File: src/rtl/mmio_io_responder_pkg.sv
// Shared constants for the MMIO IO responder: window base, register offsets
// and the active-low 7-segment glyph table.
package mmio_io_responder_pkg;

  localparam logic [31:0] IO_BASE = 32'hFFFFF800;

  localparam logic [9:0] OFF_LED    = 10'h000;
  localparam logic [9:0] OFF_SW     = 10'h004;
  localparam logic [9:0] OFF_KEY    = 10'h008;
  localparam logic [9:0] OFF_SEG    = 10'h00C;
  localparam logic [9:0] OFF_TICK   = 10'h010;
  localparam logic [9:0] OFF_SEGCTL = 10'h014;

  // Bit 0 = segment a ... bit 6 = g, bit 7 = dp; all active-low, dp held off.
  localparam logic [7:0] SEG_LUT [16] = '{
    8'hC0, 8'hF9, 8'hA4, 8'hB0, 8'h99, 8'h92, 8'h82, 8'hF8,
    8'h80, 8'h90, 8'h88, 8'h83, 8'hC6, 8'hA1, 8'h86, 8'h8E
  };

  function automatic logic [7:0] hex_glyph(input logic [3:0] nib);
    return SEG_LUT[nib];
  endfunction

endpackage

File: src/rtl/mmio_io_responder_seg7_scan.sv
// Time-multiplexed 8-digit 7-segment driver: slot timer, digit index and
// registered anode/cathode outputs.
module seg7_scan
  import mmio_io_responder_pkg::*;
#(
  parameter int SCAN_DIV = 100_000
) (
  input  logic        clk,
  input  logic        rst_n,
  input  logic [31:0] seg_val,
  input  logic [8:0]  seg_ctrl,
  output logic [7:0]  seg_an,
  output logic [7:0]  seg_cath
);

  localparam int SLOT_W = (SCAN_DIV > 1) ? $clog2(SCAN_DIV) : 1;
  localparam logic [SLOT_W-1:0] SLOT_LOAD = SLOT_W'(SCAN_DIV - 1);

  logic [SLOT_W-1:0] slot_cnt;
  logic [2:0]        digit_idx;
  logic [7:0]        mask;

  assign mask = seg_ctrl[7:0];

  always_ff @(posedge clk or negedge rst_n) begin
    if (!rst_n) begin
      slot_cnt  <= SLOT_LOAD;
      digit_idx <= 3'd0;
      seg_an    <= 8'hFF;
      seg_cath  <= 8'hFF;
    end else begin
      if (slot_cnt == '0) begin
        slot_cnt  <= SLOT_LOAD;
        digit_idx <= digit_idx + 3'd1;
      end else begin
        slot_cnt <= slot_cnt - 1'b1;
      end
      seg_an   <= (seg_ctrl[8] && mask[digit_idx]) ? ~(8'b1 << digit_idx) : 8'hFF;
      seg_cath <= hex_glyph(seg_val[{digit_idx, 2'b00} +: 4]);
    end
  end

endmodule

File: src/rtl/mmio_io_responder.sv
// Memory-mapped IO slave: LED/switch/key/7-seg/ms-tick registers with registered reads.
// Optional key debouncing is built when KEY_DEBOUNCE_EN is defined.
module mmio_io_responder
  import mmio_io_responder_pkg::*;
#(
  parameter int CLK_HZ      = 100_000_000,
  parameter int SCAN_DIV    = 100_000,
  parameter int DEBOUNCE_MS = 10
) (
  input  logic        clk,
  input  logic        rst_n,
  input  logic        io_read,
  input  logic        io_write,
  input  logic [31:0] addr,
  input  logic [31:0] wdata,
  output logic [31:0] rdata,
  output logic        rdata_valid,
  input  logic [15:0] switches,
  input  logic [4:0]  keys,
  output logic [15:0] leds,
  output logic [7:0]  seg_an,
  output logic [7:0]  seg_cath
);

  localparam logic [31:0] PRESC_MAX = 32'(CLK_HZ / 1000 - 1);

  logic [9:0]  off;
  logic [15:0] sw_s1, sw_s2;
  logic [4:0]  key_s1, key_s2, key_lvl, key_d, key_edge, key_stat;
  logic [31:0] seg_val;
  logic [8:0]  seg_ctrl;
  logic [31:0] presc, tick_cnt;
  logic        ms_tick;
  logic [31:0] rd_mux;
  logic        unused;

  assign off     = {addr[9:2], 2'b00};
  assign ms_tick = (presc == PRESC_MAX);

  always_ff @(posedge clk or negedge rst_n) begin
    if (!rst_n) begin
      sw_s1  <= '0;
      sw_s2  <= '0;
      key_s1 <= '0;
      key_s2 <= '0;
    end else begin
      sw_s1  <= switches;
      sw_s2  <= sw_s1;
      key_s1 <= keys;
      key_s2 <= key_s1;
    end
  end

`ifdef KEY_DEBOUNCE_EN
  localparam int DB_LOAD_I = (DEBOUNCE_MS > 1) ? DEBOUNCE_MS : 1;
  localparam int DB_W      = $clog2(DB_LOAD_I + 1);
  localparam logic [DB_W-1:0] DB_LOAD = DB_W'(DB_LOAD_I);

  logic [4:0]      key_stable;
  logic [DB_W-1:0] db_cnt [5];

  // Each disagreeing key counts down ms ticks; any agreement restarts the hold window.
  always_ff @(posedge clk or negedge rst_n) begin
    if (!rst_n) begin
      key_stable <= '0;
      for (int i = 0; i < 5; i++) db_cnt[i] <= DB_LOAD;
    end else begin
      for (int i = 0; i < 5; i++) begin
        if (key_s2[i] == key_stable[i]) begin
          db_cnt[i] <= DB_LOAD;
        end else if (ms_tick) begin
          if (db_cnt[i] == DB_W'(1)) begin
            key_stable[i] <= key_s2[i];
            db_cnt[i]     <= DB_LOAD;
          end else begin
            db_cnt[i] <= db_cnt[i] - 1'b1;
          end
        end
      end
    end
  end

  assign key_lvl = key_stable;
  assign unused  = ^{addr[31:10], addr[1:0]};
`else
  assign key_lvl = key_s2;
  assign unused  = ^{addr[31:10], addr[1:0], 32'(DEBOUNCE_MS)};
`endif

  assign key_edge = key_lvl & ~key_d;

  always_comb begin
    rd_mux = '0;
    case (off)
      OFF_LED:    rd_mux = {16'h0000, leds};
      OFF_SW:     rd_mux = {16'h0000, sw_s2};
      OFF_KEY:    rd_mux = {27'd0, key_stat};
      OFF_SEG:    rd_mux = seg_val;
      OFF_TICK:   rd_mux = tick_cnt;
      OFF_SEGCTL: rd_mux = {23'd0, seg_ctrl};
      default:    rd_mux = '0;
    endcase
  end

  always_ff @(posedge clk or negedge rst_n) begin
    if (!rst_n) begin
      leds        <= '0;
      seg_val     <= '0;
      seg_ctrl    <= 9'h1FF;
      key_d       <= '0;
      key_stat    <= '0;
      presc       <= '0;
      tick_cnt    <= '0;
      rdata       <= '0;
      rdata_valid <= 1'b0;
    end else begin
      if (io_write) begin
        case (off)
          OFF_LED:    leds     <= wdata[15:0];
          OFF_SEG:    seg_val  <= wdata;
          OFF_SEGCTL: seg_ctrl <= wdata[8:0];
          default:    ;
        endcase
      end
      key_d <= key_lvl;
      // A fresh edge in the read cycle survives the clear.
      key_stat <= (key_stat & ~{5{io_read && (off == OFF_KEY)}}) | key_edge;
      if (ms_tick) begin
        presc    <= '0;
        tick_cnt <= tick_cnt + 32'd1;
      end else begin
        presc <= presc + 32'd1;
      end
      rdata_valid <= io_read;
      if (io_read) rdata <= rd_mux;
    end
  end

  seg7_scan #(.SCAN_DIV(SCAN_DIV)) u_scan (
    .clk      (clk),
    .rst_n    (rst_n),
    .seg_val  (seg_val),
    .seg_ctrl (seg_ctrl),
    .seg_an   (seg_an),
    .seg_cath (seg_cath)
  );

endmodule

File: config.mk
export PLATFORM = asap7
export DESIGN_NAME = mmio_io_responder
export DESIGN_NICKNAME = d
export VERILOG_FILES = /design/src/rtl/mmio_io_responder_pkg.sv /design/src/rtl/mmio_io_responder_seg7_scan.sv /design/src/rtl/mmio_io_responder.sv
export SDC_FILE = /design/constraint.sdc
export NUM_CORES = 1
export LEC_CHECK = 0
export BUFFER_PORTS_ARGS = -buffer_cell BUFx4_ASAP7_75t_R
export CAP_MARGIN = 20
export CORE_UTILIZATION = 53
export CORNER = BC
export CTS_CLUSTER_SIZE = 10
export DETAILED_ROUTE_END_ITERATION = 16
export HOLD_SLACK_MARGIN = 8.0
export PLACE_DENSITY = 0.87
export RECOVER_POWER = 50
export SYNTH_ARGS = -nofsm -noshare
export SYNTH_HDL_FRONTEND = slang
export SYNTH_SLANG_ARGS = --single-unit
File: constraint.sdc
# times in ps, capacitances in fF
create_clock -name clk -period 300 [get_ports clk]
set_input_delay 45 -clock clk [delete_from_list [all_inputs] [get_ports clk]]
set_output_delay 45 -clock clk [all_outputs]
set_load 0.5 [all_outputs]
* Word level (Yosys, flattened, before mapping) *
Memories as Yosys holds them, arrays and structs flattened. A register that Yosys moved wholly into a read port is not among the register bits.
Cells that the tools add are included.

word-level totals
  word-level logic and storage cells = 51
  output and inout bits = 65
  input bits = 89
  memories = 1
  bits in read-only memories = 128
  bits in registers = 234

cells by class
  bitwise logic cells = 7
  multiplexer cells = 6
  add/sub/neg operators = 4
  shift-type cells = 2
  order comparisons = 1
  reductions and logical operators = 8
  eq/ne operators = 6

memories
  name              depth  bits a word  rd ports  clocked after memory_dff  wr ports  RTL line                     RTL
  (name not given)  16     8            1         1                         0         mmio_io_responder_pkg.sv:21  return SEG_LUT[nib];

operators with widths
  kind                                                                   number
  32-bit one-hot mux with 6 select lines                                 1
  32-bit by 1-bit adder with 32-bit output (second input constant)       2
  32-bit by 17-bit == test with 1-bit output (second input constant)     1
  32-bit two-way mux                                                     1
  32-bit by 6-bit indexed part select with 4-bit output                  1
  17-bit logical NOT                                                     1
  17-bit two-way mux                                                     1
  17-bit by 1-bit subtractor with 17-bit output (second input constant)  1
  8-bit by 2-bit == test with 1-bit output (second input constant)       2
  8-bit by 3-bit == test with 1-bit output (second input constant)       2
  5-bit AND                                                              2
  10-bit logical NOT                                                     1
  5-bit inverter                                                         2
  8-bit by 1-bit == test with 1-bit output (second input constant)       1
  8-bit two-way mux                                                      1
  8-bit inverter                                                         1
  1-bit by 3-bit << shifter with 8-bit output (first input constant)     1
  2-bit AND reduction                                                    3
  4-bit inverter with 5-bit output                                       1
  5-bit OR                                                               1
  3-bit by 4-bit < comparator with 1-bit output (second input constant)  1
  3-bit by 1-bit adder with 3-bit output (second input constant)         1
  1-bit binary-select mux with 3-bit select                              1
  1-bit logical AND                                                      2
  2 further kinds                                                        2

* Longest topological paths before layout *
Gate-level depths: netlist of run 1.

  word-level depth = 5
  mapped depth = 9
  gate-level depth less buffers = 6

* By module *
From an unflattened synthesis of run 1, not the netlist that was laid out.

unflattened totals
  cells, all modules = 1027
  area total of the unflattened synthesis = 164.754 µm²

by module, submodules not included
  module             instances  cells each  area each (µm²)
  mmio_io_responder  1          814         133.363
  seg7_scan          1          213         31.391

* Worst setup path before layout of run 1 *
OpenSTA, ideal clock, no wires.

  path kind = register -> register
  start = register presc[0]
  end = register presc[31]
  clock period less this slack = 285.4 ps
  data required time = 285.3 ps
  setup slack = 14.6 ps
  cell stages (with the launch flop) = 7
  arrival = 270.7 ps
  buffers on the path = 0
  cell sequence = DFFASRHQNx1 > OR5x1 > OR4x2 > OR4x1 > OR5x1 > OR4x1 > XOR2x2

between the ends
  cells in the longest elaborated chain, start to end = 2

ends and longest elaborated chain
  what                                                                                                    RTL line                                           RTL
  start: declaration                                                                                      mmio_io_responder.sv:32                            logic [31:0] presc, tick_cnt;
  start signal: assignment                                                                                mmio_io_responder.sv:132                           presc <= presc + 32'd1;
  32-bit by 1-bit adder with 32-bit output or 32-bit by 17-bit == test with 1-bit output (tied branches)  mmio_io_responder.sv:132, mmio_io_responder.sv:38
  32-bit two-way mux *                                                                                    mmio_io_responder.sv:128                           if (ms_tick) begin

Every way passes the cells marked *; elsewhere a longest branch is shown, timed or not.
A chain may end at the register's enable or synchronous reset.

* Worst setup path in the final report of run 1 *
Ends and elaborated chain as after synthesis.

==> results.md, run 1 <==
* Slew @ Worst Pin at 237.1 ps
* GRT Overall Usage at 0.1117
* Worst R2R Path Depth at 6
* CP Class: flip-flop to flip-flop
* Power density cells at 10,920 mW/mm^2
* RSZ-0062 raised after global routing: false
* Top post-synthesis cells by area: DFFASRHQNx1, XOR2x2, NOR2x1
* DRC violations left at 0
* Ys Warns at 1
* Setup crit start kind: flip-flop
* Worst Path Arrival at 350 ps
* Post-route ant nets at 0
* Status: finished, final reports clean
* Inserted Diodes at 0
* Nets at 1,563
* Final GP Congestion at 0.5999
* Max-slew headroom at the worst pin at 0.2592
* I/O pins at 154
* Chip height at between 15 and 20 um
* Post-DP HPWL at 2.334 mm
* Post-synth ARST share at 1.000
* First-pass GRT wire length at 5.326 mm
* Number of port buffers at approximately 130
* CP Max Fanout at 6
* Wirelength per Cell at 2.105 um
* Max Buffers Root-to-Sink at 3
* Setup Skew at 5.947 ps
* DP Worst Slack at about 15 ps
* Post-CTS Setup Repair Bufs at 0
* Hold Path Stages at 4
* Pin count of the biggest net entering global routing at 72
* Part of the Yosys area used for sequential elements at 0.5780
* Top-count cell post-synth: DFFASRHQNx1
* Total gr overflow at 0
* DRT Pass-1 Iters at 4
* Setup slack after layout at around 8 ps
* Hold_buf cts at 145
* Pins Over Slew Limit at 0
* Post-CTS Resized at 0
* CP endpoint kind: flip-flop
* Synth unique cells at 33
* Worst-Skew Late Latency at 75 ps
* Root buffer cell: BUFx4
* Area Overhead vs Synth at 27.51%
* # rows at 63
* Fillers at between 1,000 and 1,500
* Dominant synthesized flop cell: DFFASRHQNx1
* Initial Util at 0.5394
* Hold WC Path Type: input pin to flip-flop
* Minimum clock period at 291.8 ps
* Dpl cell area at about 190 sq um
* VDD IR max at 4.215 mV
* Crit share post-route at 0.9725
* R2R Setup Slk at 8 ps
* Clk sink count at 241
* # setup viols final at 0
* Max-cap viol count at 0
* CTS clk-pin slew, worst paths at ~12 ps
* Die width at 19.27 um
* FMAX at approximately 3400 MHz
* CTS tree: built
* Flops & latches, synth at approximately 240
* Via density at 6.916
* Top cells by count, synth: DFFASRHQNx1, INVx1, NOR2x1
* Share of layout cells above drive strength 1 at 0.3660
* Routed wire length at 3.383 mm
* Leak at 0.1016 uW
* Worst EP required at roughly 360 ps
* Final Cell Area at 201.5 sq um
* Number of DRC markers in iteration 0 at roughly 360
* Total number of vias at ~11,000
* Yosys top cell area share at 0.5780
* Die area at 371.3 sq um
* Synthesized area per cell at ~0.17 sq um
* H-tree depth at 1
* Final Hold Violating Endpoints at 0
* Post-synth top area cell: DFFASRHQNx1
* Core area at 293.0 sq um
* CTS Buf Count at 28
* Mapped cell area at 158.0 sq um
* Total negative slack at 0 ps
* Vias in the first global route at 10,243
* Post-Synthesis Cells at 939
-- critical path, stage by stage, from the launching register on --
cell and delay (ps):
DFFASRHQNx1 54, OR5x1 40, OR4x2 42, OR4x1 36, OR5x1 45, OR4x1 31, XOR2x2 25
-- routing by layer --
metal | up-vias | GRT usage | share of wire | wire length (um)
M7 | - | 0 | 0 | 0
M1 | 4024 | - | - | -
M4 | 122 | 0.02990 | 0.14 | 458
M6 | 0 | 0 | 0.00059 | 2
M3 | 935 | 0.2374 | 0.52 | 1768
M2 | 6031 | 0.2571 | 0.31 | 1053
M5 | 2 | 0.02345 | 0.030 | 101
-- stage by stage --
stage | utilization | power, uW | cells | hold WS, ps
floorplan | - | 1159 | 1180 | 19.21
global placement | 0.6315 | 1283 | 1419 | 30.95
detailed placement | 0.6315 | 1286 | 1419 | 31.10
CTS | 0.6874 | 2196 | 1601 | 8.124
global route | 0.6878 | 2259 | 1607 | 8.391
finish | 0.6878 | 2201 | 1607 | 11.86
-- layout by cell type, fill, tap and decap left out, types with 2 or more instances in the layout --
master	instances
TIEHIx1	242
DFFASRHQNx1	241
BUFx2	165
BUFx4	129
INVx1	113
NOR2x1	66
AO21x1	66
XOR2x2	42
OR4x1	37
AND2x2	37
OR3x1	32
AOI21x1	31
OA211x2	28
OR2x2	27
NAND2x1	26
BUFx8	26
AND4x1	23
XNOR2x2	19
OA21x2	18
BUFx3	18
OA222x2	16
AND3x1	16
OR5x1	12
OAI21x1	10
OA22x2	9
AND5x1	6
AO32x1	5
AO22x1	4
AOI22x1	3
BUFx6f	3
NOR3x1	2
AOI211x1	2
-- report_power, final --
| part | switching [uW] | internal, uW | total [uW] |
|---|---|---|---|
| registers | 44.8 | 966 | 1010 |
| logic | 138 | 166 | 304 |
| clock network | 396 | 491 | 886 |
| total | 579 | 1620 | 2200 |
-- registers in the layout, indices dropped and copies added (netlist names) --
signal,cells
u_scan.seg_cath,7
seg_ctrl,9
tick_cnt,32
key_s1,5
presc,32
key_lvl,5
key_stat,5
rdata,32
key_d,5
u_scan.digit_idx,3
u_scan.seg_an,8
sw_s2,16
sw_s1,16
leds,16
u_scan.slot_cnt,17
seg_val,32
rdata_valid,1
-- final timing paths --
check	endpoint	start
worst max-delay path	presc[31]$_DFF_PN0_	presc[0]$_DFF_PN0_
worst min-delay path	sw_s1[11]$_DFF_PN0_	switches[11]
worst max register to register	presc[31]$_DFF_PN0_	presc[0]$_DFF_PN0_
worst min register to register	key_lvl[2]$_DFF_PN0_	key_s1[2]$_DFF_PN0_
max in group asynchronous	key_stat[4]$_DFF_PN0_	rst_n
min in group asynchronous	u_scan.seg_an[4]$_DFF_PN1_	rst_n
-- cell families after synthesis --
kind of cell,synth area share
XOR/XNOR,0.06190
AND/OR/NAND/NOR,0.1693
adder cells (fa/ha/maj),0.0008303
buffers and inverters,0.05018
other,0.0002768
AO/OA/AOI/OAI,0.1395
flip-flops,0.5780
-- area by class of cell --
class / count / area [sq um] / share of cell area
multi-input combinational: 543 / 58.77 / 0.2916
timing repair buffer: 305 / 26.39 / 0.1310
tap: 126 / 3.674 / 0.01823
tie: 242 / 10.59 / 0.05252
sequential: 241 / 91.36 / 0.4533
clock buffer: 37 / 5.803 / 0.02879
inverter: 113 / 4.943 / 0.02453
(Power assumes the default switching activity.)
==> inputs of run 2 (changes only) <==
--- a/config.mk
+++ b/config.mk
@@ -7,12 +7,14 @@
 export LEC_CHECK = 0
 export BUFFER_PORTS_ARGS = -buffer_cell BUFx4_ASAP7_75t_R
 export CAP_MARGIN = 20
-export CORE_UTILIZATION = 53
+export CORE_UTILIZATION = 54
 export CORNER = BC
+export CTS_BUF_LIST = BUFx4_ASAP7_75t_R BUFx8_ASAP7_75t_R
 export CTS_CLUSTER_SIZE = 10
 export DETAILED_ROUTE_END_ITERATION = 16
 export HOLD_SLACK_MARGIN = 8.0
-export PLACE_DENSITY = 0.87
+export MAX_ROUTING_LAYER = M5
+export PLACE_DENSITY = 0.88
 export RECOVER_POWER = 50
 export SYNTH_ARGS = -nofsm -noshare
 export SYNTH_HDL_FRONTEND = slang
==> run 2 against run 1 <==
Total power fell by 1.7%. Setup slack lost 1.3 ps. Clock skew grew 1.5 ps. Via count rose by 1.2%. Flip-flop and latch count stayed put. Non-clock buffer count rose by 3. Die area fell by 1.7%. Clock-buffer cell count fell by 4. Sequential share of layout area about the same. Largest cell class unchanged. Fmax down 0.46%. First-iteration DRC count shrank 18%. Global-route usage increased by 3.6 points.
==> results.md, run 2 (synthesis results as in run 1) <==
* Status: finished, final reports clean
* Worst path bufs/invs at 0 (unchanged)
* Hold Path Stages at 4 (unchanged)
* Power density cells at 10,740 mW/mm^2 (-1.7%)
* Most frequent cells in the layout: TIEHIx1, DFFASRHQNx1, BUFx2, BUFx4, INVx1
* Number of port buffers at 128 (unchanged)
* Worst Path Arrival at 351 ps (about the same)
* Max-slew headroom at the worst pin at 0.02705 (-0.2321)
* Pin count of the biggest net entering global routing at 72 (unchanged)
* Via density at 6.995 (+1.1%)
* Cell Chain, Critical Path: OR5x1, OR4x2, OR4x1, OR5x1, OR4x1, XOR2x2
* DRC violations left at 0 (unchanged)
* Die area at 365.1 sq um (-1.7%)
* Dpl cell area at 185.1 sq um (about the same)
* Max Buffers Root-to-Sink at 3 (unchanged)
* Post-CTS Resized at 0 (unchanged)
* Total negative slack at 0 ps (unchanged)
* Worst EP required at 357 ps (about the same)
* First-pass GRT wire length at 5.360 mm (+0.64%)
* Post-route ant nets at 0 (unchanged)
* Setup slack after layout at 6.891 ps (-1.346 ps)
* Setup Skew at 7.470 ps (+1.524 ps)
* Crit path max-delay family: simple AND/OR/NAND/NOR gates
* Nets at 1,566 (+0.19%)
* Fillers at 1,221 (-3.9%)
* Core area at 290.3 sq um (-0.94%)
* RSZ-0062 raised after global routing: false
* Levels on crit path at 6 (unchanged)
* Chip height at 19.11 um (-0.84%)
* DRT Pass-1 Iters at 6 (+2)
* Final Hold Violating Endpoints at 0 (unchanged)
* VDD IR max at 3.458 mV (-18%)
* Total gr overflow at 0 (unchanged)
* Post-DP HPWL at 2.341 mm (+0.28%)
* Clk sink count at 241 (unchanged)
* GRT Overall Usage at 0.1481 (+0.03647)
* Worst R2R Path Depth at 6 (unchanged)
* Hold WS at 13.33 ps (+1.477 ps)
* Worst-Skew Late Latency at 76 ps (about the same)
* CP max-delay cell: DFFASRHQNx1
* DP Worst Slack at 16.42 ps (+1.046 ps)
* Wirelength per Cell at 2.126 um (+0.97%)
* Max incr delay on CP at 54 ps (about the same)
* Initial Util at 0.5445 (+0.005120)
* Minimum clock period at 293.1 ps (+1.346 ps)
* # setup viols final at 0 (unchanged)
* Final Cell Area at 201.4 sq um (about the same)
* Vias in the first global route at 10,446 (+2.0%)
* CTS tree: built
* FMAX at 3412 MHz (-0.46%)
* CP Class: flip-flop to flip-flop
* Post-CTS Setup Repair Bufs at 0 (unchanged)
* Pins Over Slew Limit at 0 (unchanged)
* CTS clk-pin slew, worst paths at 12 ps (about the same)
* CP Max Fanout at 6 (unchanged)
* Area Overhead vs Synth at 27.41% (about the same)
* CTS Buf Count at 28 (unchanged)
* Slew @ Worst Pin at 311.3 ps (+74.28 ps)
* # rows at 63 (unchanged)
* Root buffer cell: BUFx4
* Number of DRC markers in iteration 0 at 298 (-18%)
* Total number of vias at 11,248 (+1.2%)
* Leak at 0.1014 uW (-0.11%)
* Inserted Diodes at 0 (unchanged)
* Max-cap viol count at 0 (unchanged)
* Die width at 19.11 um (-0.84%)
* Routed wire length at 3.418 mm (+1.0%)
* Crit share post-route at 0.9770 (+0.004486)
* Commonest non-fill, non-tap cell in the layout: TIEHIx1
* Share of layout cells above drive strength 1 at 0.3664 (+0.0004278)
* Hold WC Path Type: input pin to flip-flop
* I/O pins at 154 (unchanged)
* Setup crit start kind: flip-flop
* CP endpoint kind: flip-flop
* Final GP Congestion at 0.6491 (+8.2%)
* H-tree depth at 1 (unchanged)
==> run 2: changes by cell type in the layout (fill, tap and decap cells not counted) <==
cell	before	now
BUFx2	165	160
BUFx4	129	133
BUFx24	1	0
BUFx3	18	19
INVx2	0	1
INVx4	0	1
==> run 2: worst register-to-register path, stage by stage, from the launching register on <==
cell,delay (ps)
DFFASRHQNx1,54
OR5x1,40
OR4x2,42
OR4x1,36
OR5x1,47
OR4x1,32
XOR2x2,26
==> run 2: worst paths after layout <==
check / startpoint / end / slack, ps
max: presc[0]$_DFF_PN0_ / presc[31]$_DFF_PN0_ / 7
min: wdata[14] / leds[14]$_DFFE_PN0P_ / 13
max reg2reg: presc[0]$_DFF_PN0_ / presc[31]$_DFF_PN0_ / 7
min reg2reg: sw_s1[7]$_DFF_PN0_ / sw_s2[7]$_DFF_PN0_ / 29
max in group asynchronous: rst_n / seg_val[19]$_DFFE_PN0P_ / 87
min in group asynchronous: rst_n / leds[4]$_DFFE_PN0P_ / 46
==> run 2: metrics by stage <==
step                      instances  utilization  power (uW)
final                          1608       0.6937        2163
after global routing           1608       0.6937        2220
after detailed placement       1420       0.6378        1286
after floorplan                1180            -        1159
after global placement         1420       0.6378        1283
after CTS                      1601       0.6931        2155
==> run 2: timing repair <==
action / 4_1_cts / 5_1_grt
hold endpoints to repair: 121 / 7
setup endpoints to repair: 0 / 0
hold buffers: 146 / 7
==> run 2: final cells by class <==
cell class | count | area (sq um) | area share
sequential | 241 | 91.36 | 0.4537
multi-input combinational | 543 | 58.77 | 0.2919
timing repair buffer | 308 | 26.62 | 0.1322
tie | 242 | 10.59 | 0.05257
clock buffer | 33 | 5.263 | 0.02614
inverter | 113 | 4.943 | 0.02455
tap | 126 | 3.674 | 0.01825
clock inverter | 2 | 0.1458 | 0.0007241
==> run 2: metal layers <==
layer  track usage  wire (um)  up-vias
M1               -          -     4028
M2          0.2492       1053     6143
M3          0.2519       1822      959
M4         0.02849        436      118
M5         0.02271        106        0
M6               -          0        0
M7               -          0        -
==> run 2: report_power, final <==
| group | total, uW | internal, uW | switching (uW) |
|---|---|---|---|
| logic | 305 | 166 | 138 |
| clock network | 847 | 451 | 395 |
| registers | 1010 | 966 | 45.5 |
| total | 2160 | 1580 | 579 |
==> inputs of run 3 (changes only) <==
--- a/config.mk
+++ b/config.mk
@@ -5,16 +5,17 @@
 export SDC_FILE = /design/constraint.sdc
 export NUM_CORES = 1
 export LEC_CHECK = 0
+export ABC_AREA = 1
 export BUFFER_PORTS_ARGS = -buffer_cell BUFx4_ASAP7_75t_R
 export CAP_MARGIN = 20
-export CORE_UTILIZATION = 54
+export CORE_UTILIZATION = 55
 export CORNER = BC
 export CTS_BUF_LIST = BUFx4_ASAP7_75t_R BUFx8_ASAP7_75t_R
 export CTS_CLUSTER_SIZE = 10
 export DETAILED_ROUTE_END_ITERATION = 16
 export HOLD_SLACK_MARGIN = 8.0
 export MAX_ROUTING_LAYER = M5
-export PLACE_DENSITY = 0.88
+export PLACE_DENSITY = 0.89
 export RECOVER_POWER = 50
 export SYNTH_ARGS = -nofsm -noshare
 export SYNTH_HDL_FRONTEND = slang
==> run 3 against run 2 <==
Core utilization down 1.2 points. Hold slack worse by 0.43 ps. Synthesized area up 21%. Clock skew down 0.067 ps. Final cell count up 22%. Critical path depth up 3. Fmax up 17%. Setup slack better by 42 ps. Flip-flop and latch count unchanged. Total power up 6.1%. Critical path type unchanged. Largest cell class unchanged. Highest routed layer unchanged.
==> results.md, run 3 <==
* Setup crit start kind: flip-flop
* RSZ-0062 raised after global routing: false
* DRC violations left at 0 (unchanged)
* Setup Skew at 7.403 ps (-0.06727 ps)
* Minimum clock period at 251.5 ps (-41.65 ps)
* VDD IR max at 3.436 mV (-0.64%)
* Commonest non-fill, non-tap cell in the layout: TIEHIx1
* # rows at 68 (+7.9%)
* Part of the Yosys area used for sequential elements at 0.4788 (-0.09925)
* Vias in the first global route at 12,373 (+18%)
* Max Buffers Root-to-Sink at 3 (unchanged)
* Cell Chain, Critical Path: INVx4, NOR2x1, AOI22x1, AOI21x1, NOR2x2, NOR2x2, INVx1, NAND2x1, AOI21x1
* Initial Util at 0.5595 (+0.01496)
* M2 Wirelength at 1.371 mm (+30%)
* Synth unique cells at 38 (+15%)
* Wirelength per Cell at 2.089 um (-1.7%)
* Final Cell Area at 232.5 sq um (+15%)
* Dpl cell area at 215.1 sq um (+16%)
* Inserted Diodes at 0 (unchanged)
* Root buffer cell: BUFx4
* CP endpoint kind: flip-flop
* Top-count cell post-synth: DFFASRHQNx1
* Yosys top cell area share at 0.4788 (-0.09925)
* Dominant synthesized flop cell: DFFASRHQNx1
* Die area at 425.4 sq um (+17%)
* Post-synth ARST share at 1.000 (unchanged)
* Ys Warns at 1 (unchanged)
* Clk sink count at 241 (unchanged)
* Mapped cell area at 190.8 sq um (+21%)
* I/O pins at 154 (unchanged)
* Total number of vias at 13,338 (+19%)
* Status: finished, final reports clean
* Die width at 20.63 um (+7.9%)
* Hold WS at 12.90 ps (-0.4312 ps)
* Hold_buf cts at 153 (+4.8%)
* Max-slew headroom at the worst pin at 0.1423 (+0.1152)
* Chip height at 20.63 um (+7.9%)
* Max-cap viol count at 0 (unchanged)
* Pins Over Slew Limit at 0 (unchanged)
* Worst-Skew Late Latency at 77 ps (about the same)
* Post-CTS Setup Repair Bufs at 0 (unchanged)
* CP Class: flip-flop to flip-flop
* Flops & latches, synth at 241 (unchanged)
* Slew @ Worst Pin at 274.5 ps (-36.87 ps)
* CP Max Fanout at 13 (+7)
* Number of DRC markers in iteration 0 at 342 (+15%)
* H-tree depth at 1 (unchanged)
* Post-route ant nets at 0 (unchanged)
* Top post-synthesis cells by area: DFFASRHQNx1, NOR2x1, INVx1
* Routed wire length at 4.096 mm (+20%)
* # setup viols final at 0 (unchanged)
* Post-Synthesis Cells at 1,293 (+38%)
* Core area at 341.1 sq um (+18%)
* Fillers at 1,462 (+20%)
* Post-synth top area cell: DFFASRHQNx1
* Leak at 0.1180 uW (+16%)
* First-pass GRT wire length at 6.497 mm (+21%)
* Final GP Congestion at 0.6478 (-0.20%)
* Hold WC Path Type: input pin to flip-flop
* Worst EP required at 360 ps (+2 ps)
* CTS clk-pin slew, worst paths at 12 ps (about the same)
* Post-CTS Resized at 0 (unchanged)
* CTS tree: built
* Nets at 1,905 (+22%)
* GRT Overall Usage at 0.1509 (+0.002822)
* Post-DP HPWL at 2.746 mm (+17%)
* Share of layout cells above drive strength 1 at 0.2756 (-0.09078)
* M3 routed WL at 2.137 mm (+17%)
* M4 Wirelength at 487 um (+12%)
* Total negative slack at 0 ps (unchanged)
* Pin count of the biggest net entering global routing at 77 (+6.9%)
* Top cells by count, synth: DFFASRHQNx1, INVx1, NOR2x1
* Worst Path Arrival at 311 ps (-39 ps)
* CTS Buf Count at 29 (+3.6%)
* Total gr overflow at 0 (unchanged)
* Final Hold Violating Endpoints at 0 (unchanged)
* Most frequent cells in the layout: TIEHIx1, DFFASRHQNx1, INVx1, NOR2x1, BUFx2
* Max incr delay on CP at 73 ps (+18 ps)
* Area Overhead vs Synth at 21.83%
* Via density at 6.802 (-2.8%)
* Number of port buffers at 128 (unchanged)
* Uppermost layer routed: M5
* Power density cells at 9871 mW/mm^2 (-8.1%)
* Synthesized area per cell at 0.1476 sq um (-12%)
* DRT Pass-1 Iters at 4 (-2)
* FMAX at 3977 MHz (+17%)
* CP max-delay cell: DFFASRHQNx1
* Crit share post-route at 0.8382 (-0.1388)
==> run 3: cell type report <==
type	instances	area, sq um	share of cell area
inverter	215	9.696	0.04171
tap	136	3.966	0.01706
sequential	241	91.36	0.3930
clock buffer	38	6.065	0.02609
clock inverter	2	0.2187	0.0009408
tie	242	10.59	0.04553
multi-input combinational	784	84.42	0.3631
timing repair buffer	303	26.16	0.1125
==> run 3: worst paths after layout <==
path,startpoint,to,slack [ps],cells after the start
max in group asynchronous,rst_n,u_scan.seg_an[6]$_DFF_PN1_,142,4
worst min-delay path,wdata[8],seg_ctrl[8]$_DFFE_PN1P_,13,4
worst max register to register,u_scan.digit_idx[1]$_DFFE_PN0P_,u_scan.seg_cath[1]$_DFF_PN1_,49,9
worst min register to register,sw_s1[9]$_DFF_PN0_,sw_s2[9]$_DFF_PN0_,28,1
worst max-delay path,u_scan.digit_idx[1]$_DFFE_PN0P_,u_scan.seg_cath[1]$_DFF_PN1_,49,9
min in group asynchronous,rst_n,rdata[22]$_DFFE_PN0P_,16,4
==> run 3: logic make-up after synthesis <==
kind of cell,Yosys count,share of synthesized area
other cells,1,0.0002292
xor+xnor,55,0.04623
buf+inv,267,0.07855
flops,241,0.4788
simple gates,425,0.2183
compound gates,304,0.1779
==> run 3: worst max-delay path: cells and delay by family, from the launching register on <==
family          cells  cell delay, ps
simple gates        4              76
flops               1              73
buf+inv             2              43
compound gates      3              39
==> run 3: stage by stage <==
step | power (uW) | cells | utilization | setup WS, ps
floorplan | 1191 | 1534 | - | 103.4
global placement | 1315 | 1765 | 0.6307 | 57.07
detailed placement | 1319 | 1765 | 0.6307 | 52.24
CTS | 2285 | 1958 | 0.6819 | 50.05
global route | 2354 | 1961 | 0.6816 | 38.31
finish | 2295 | 1961 | 0.6816 | 48.54
==> run 3: metal layers <==
layer | vias to the layer above | global-route usage
M1 | 4907 | -
M2 | 7288 | 0.2742
M3 | 1034 | 0.2492
M4 | 109 | 0.02315
M5 | 0 | 0.01721
M6 | 0 | -
M7 | - | -
==> run 3: power breakdown <==
group          switching [uW]  total [uW]  internal, uW
Combinational             175         342           167
Sequential               49.0        1010           963
Clock                     419         941           522
Total                     643        2290          1650
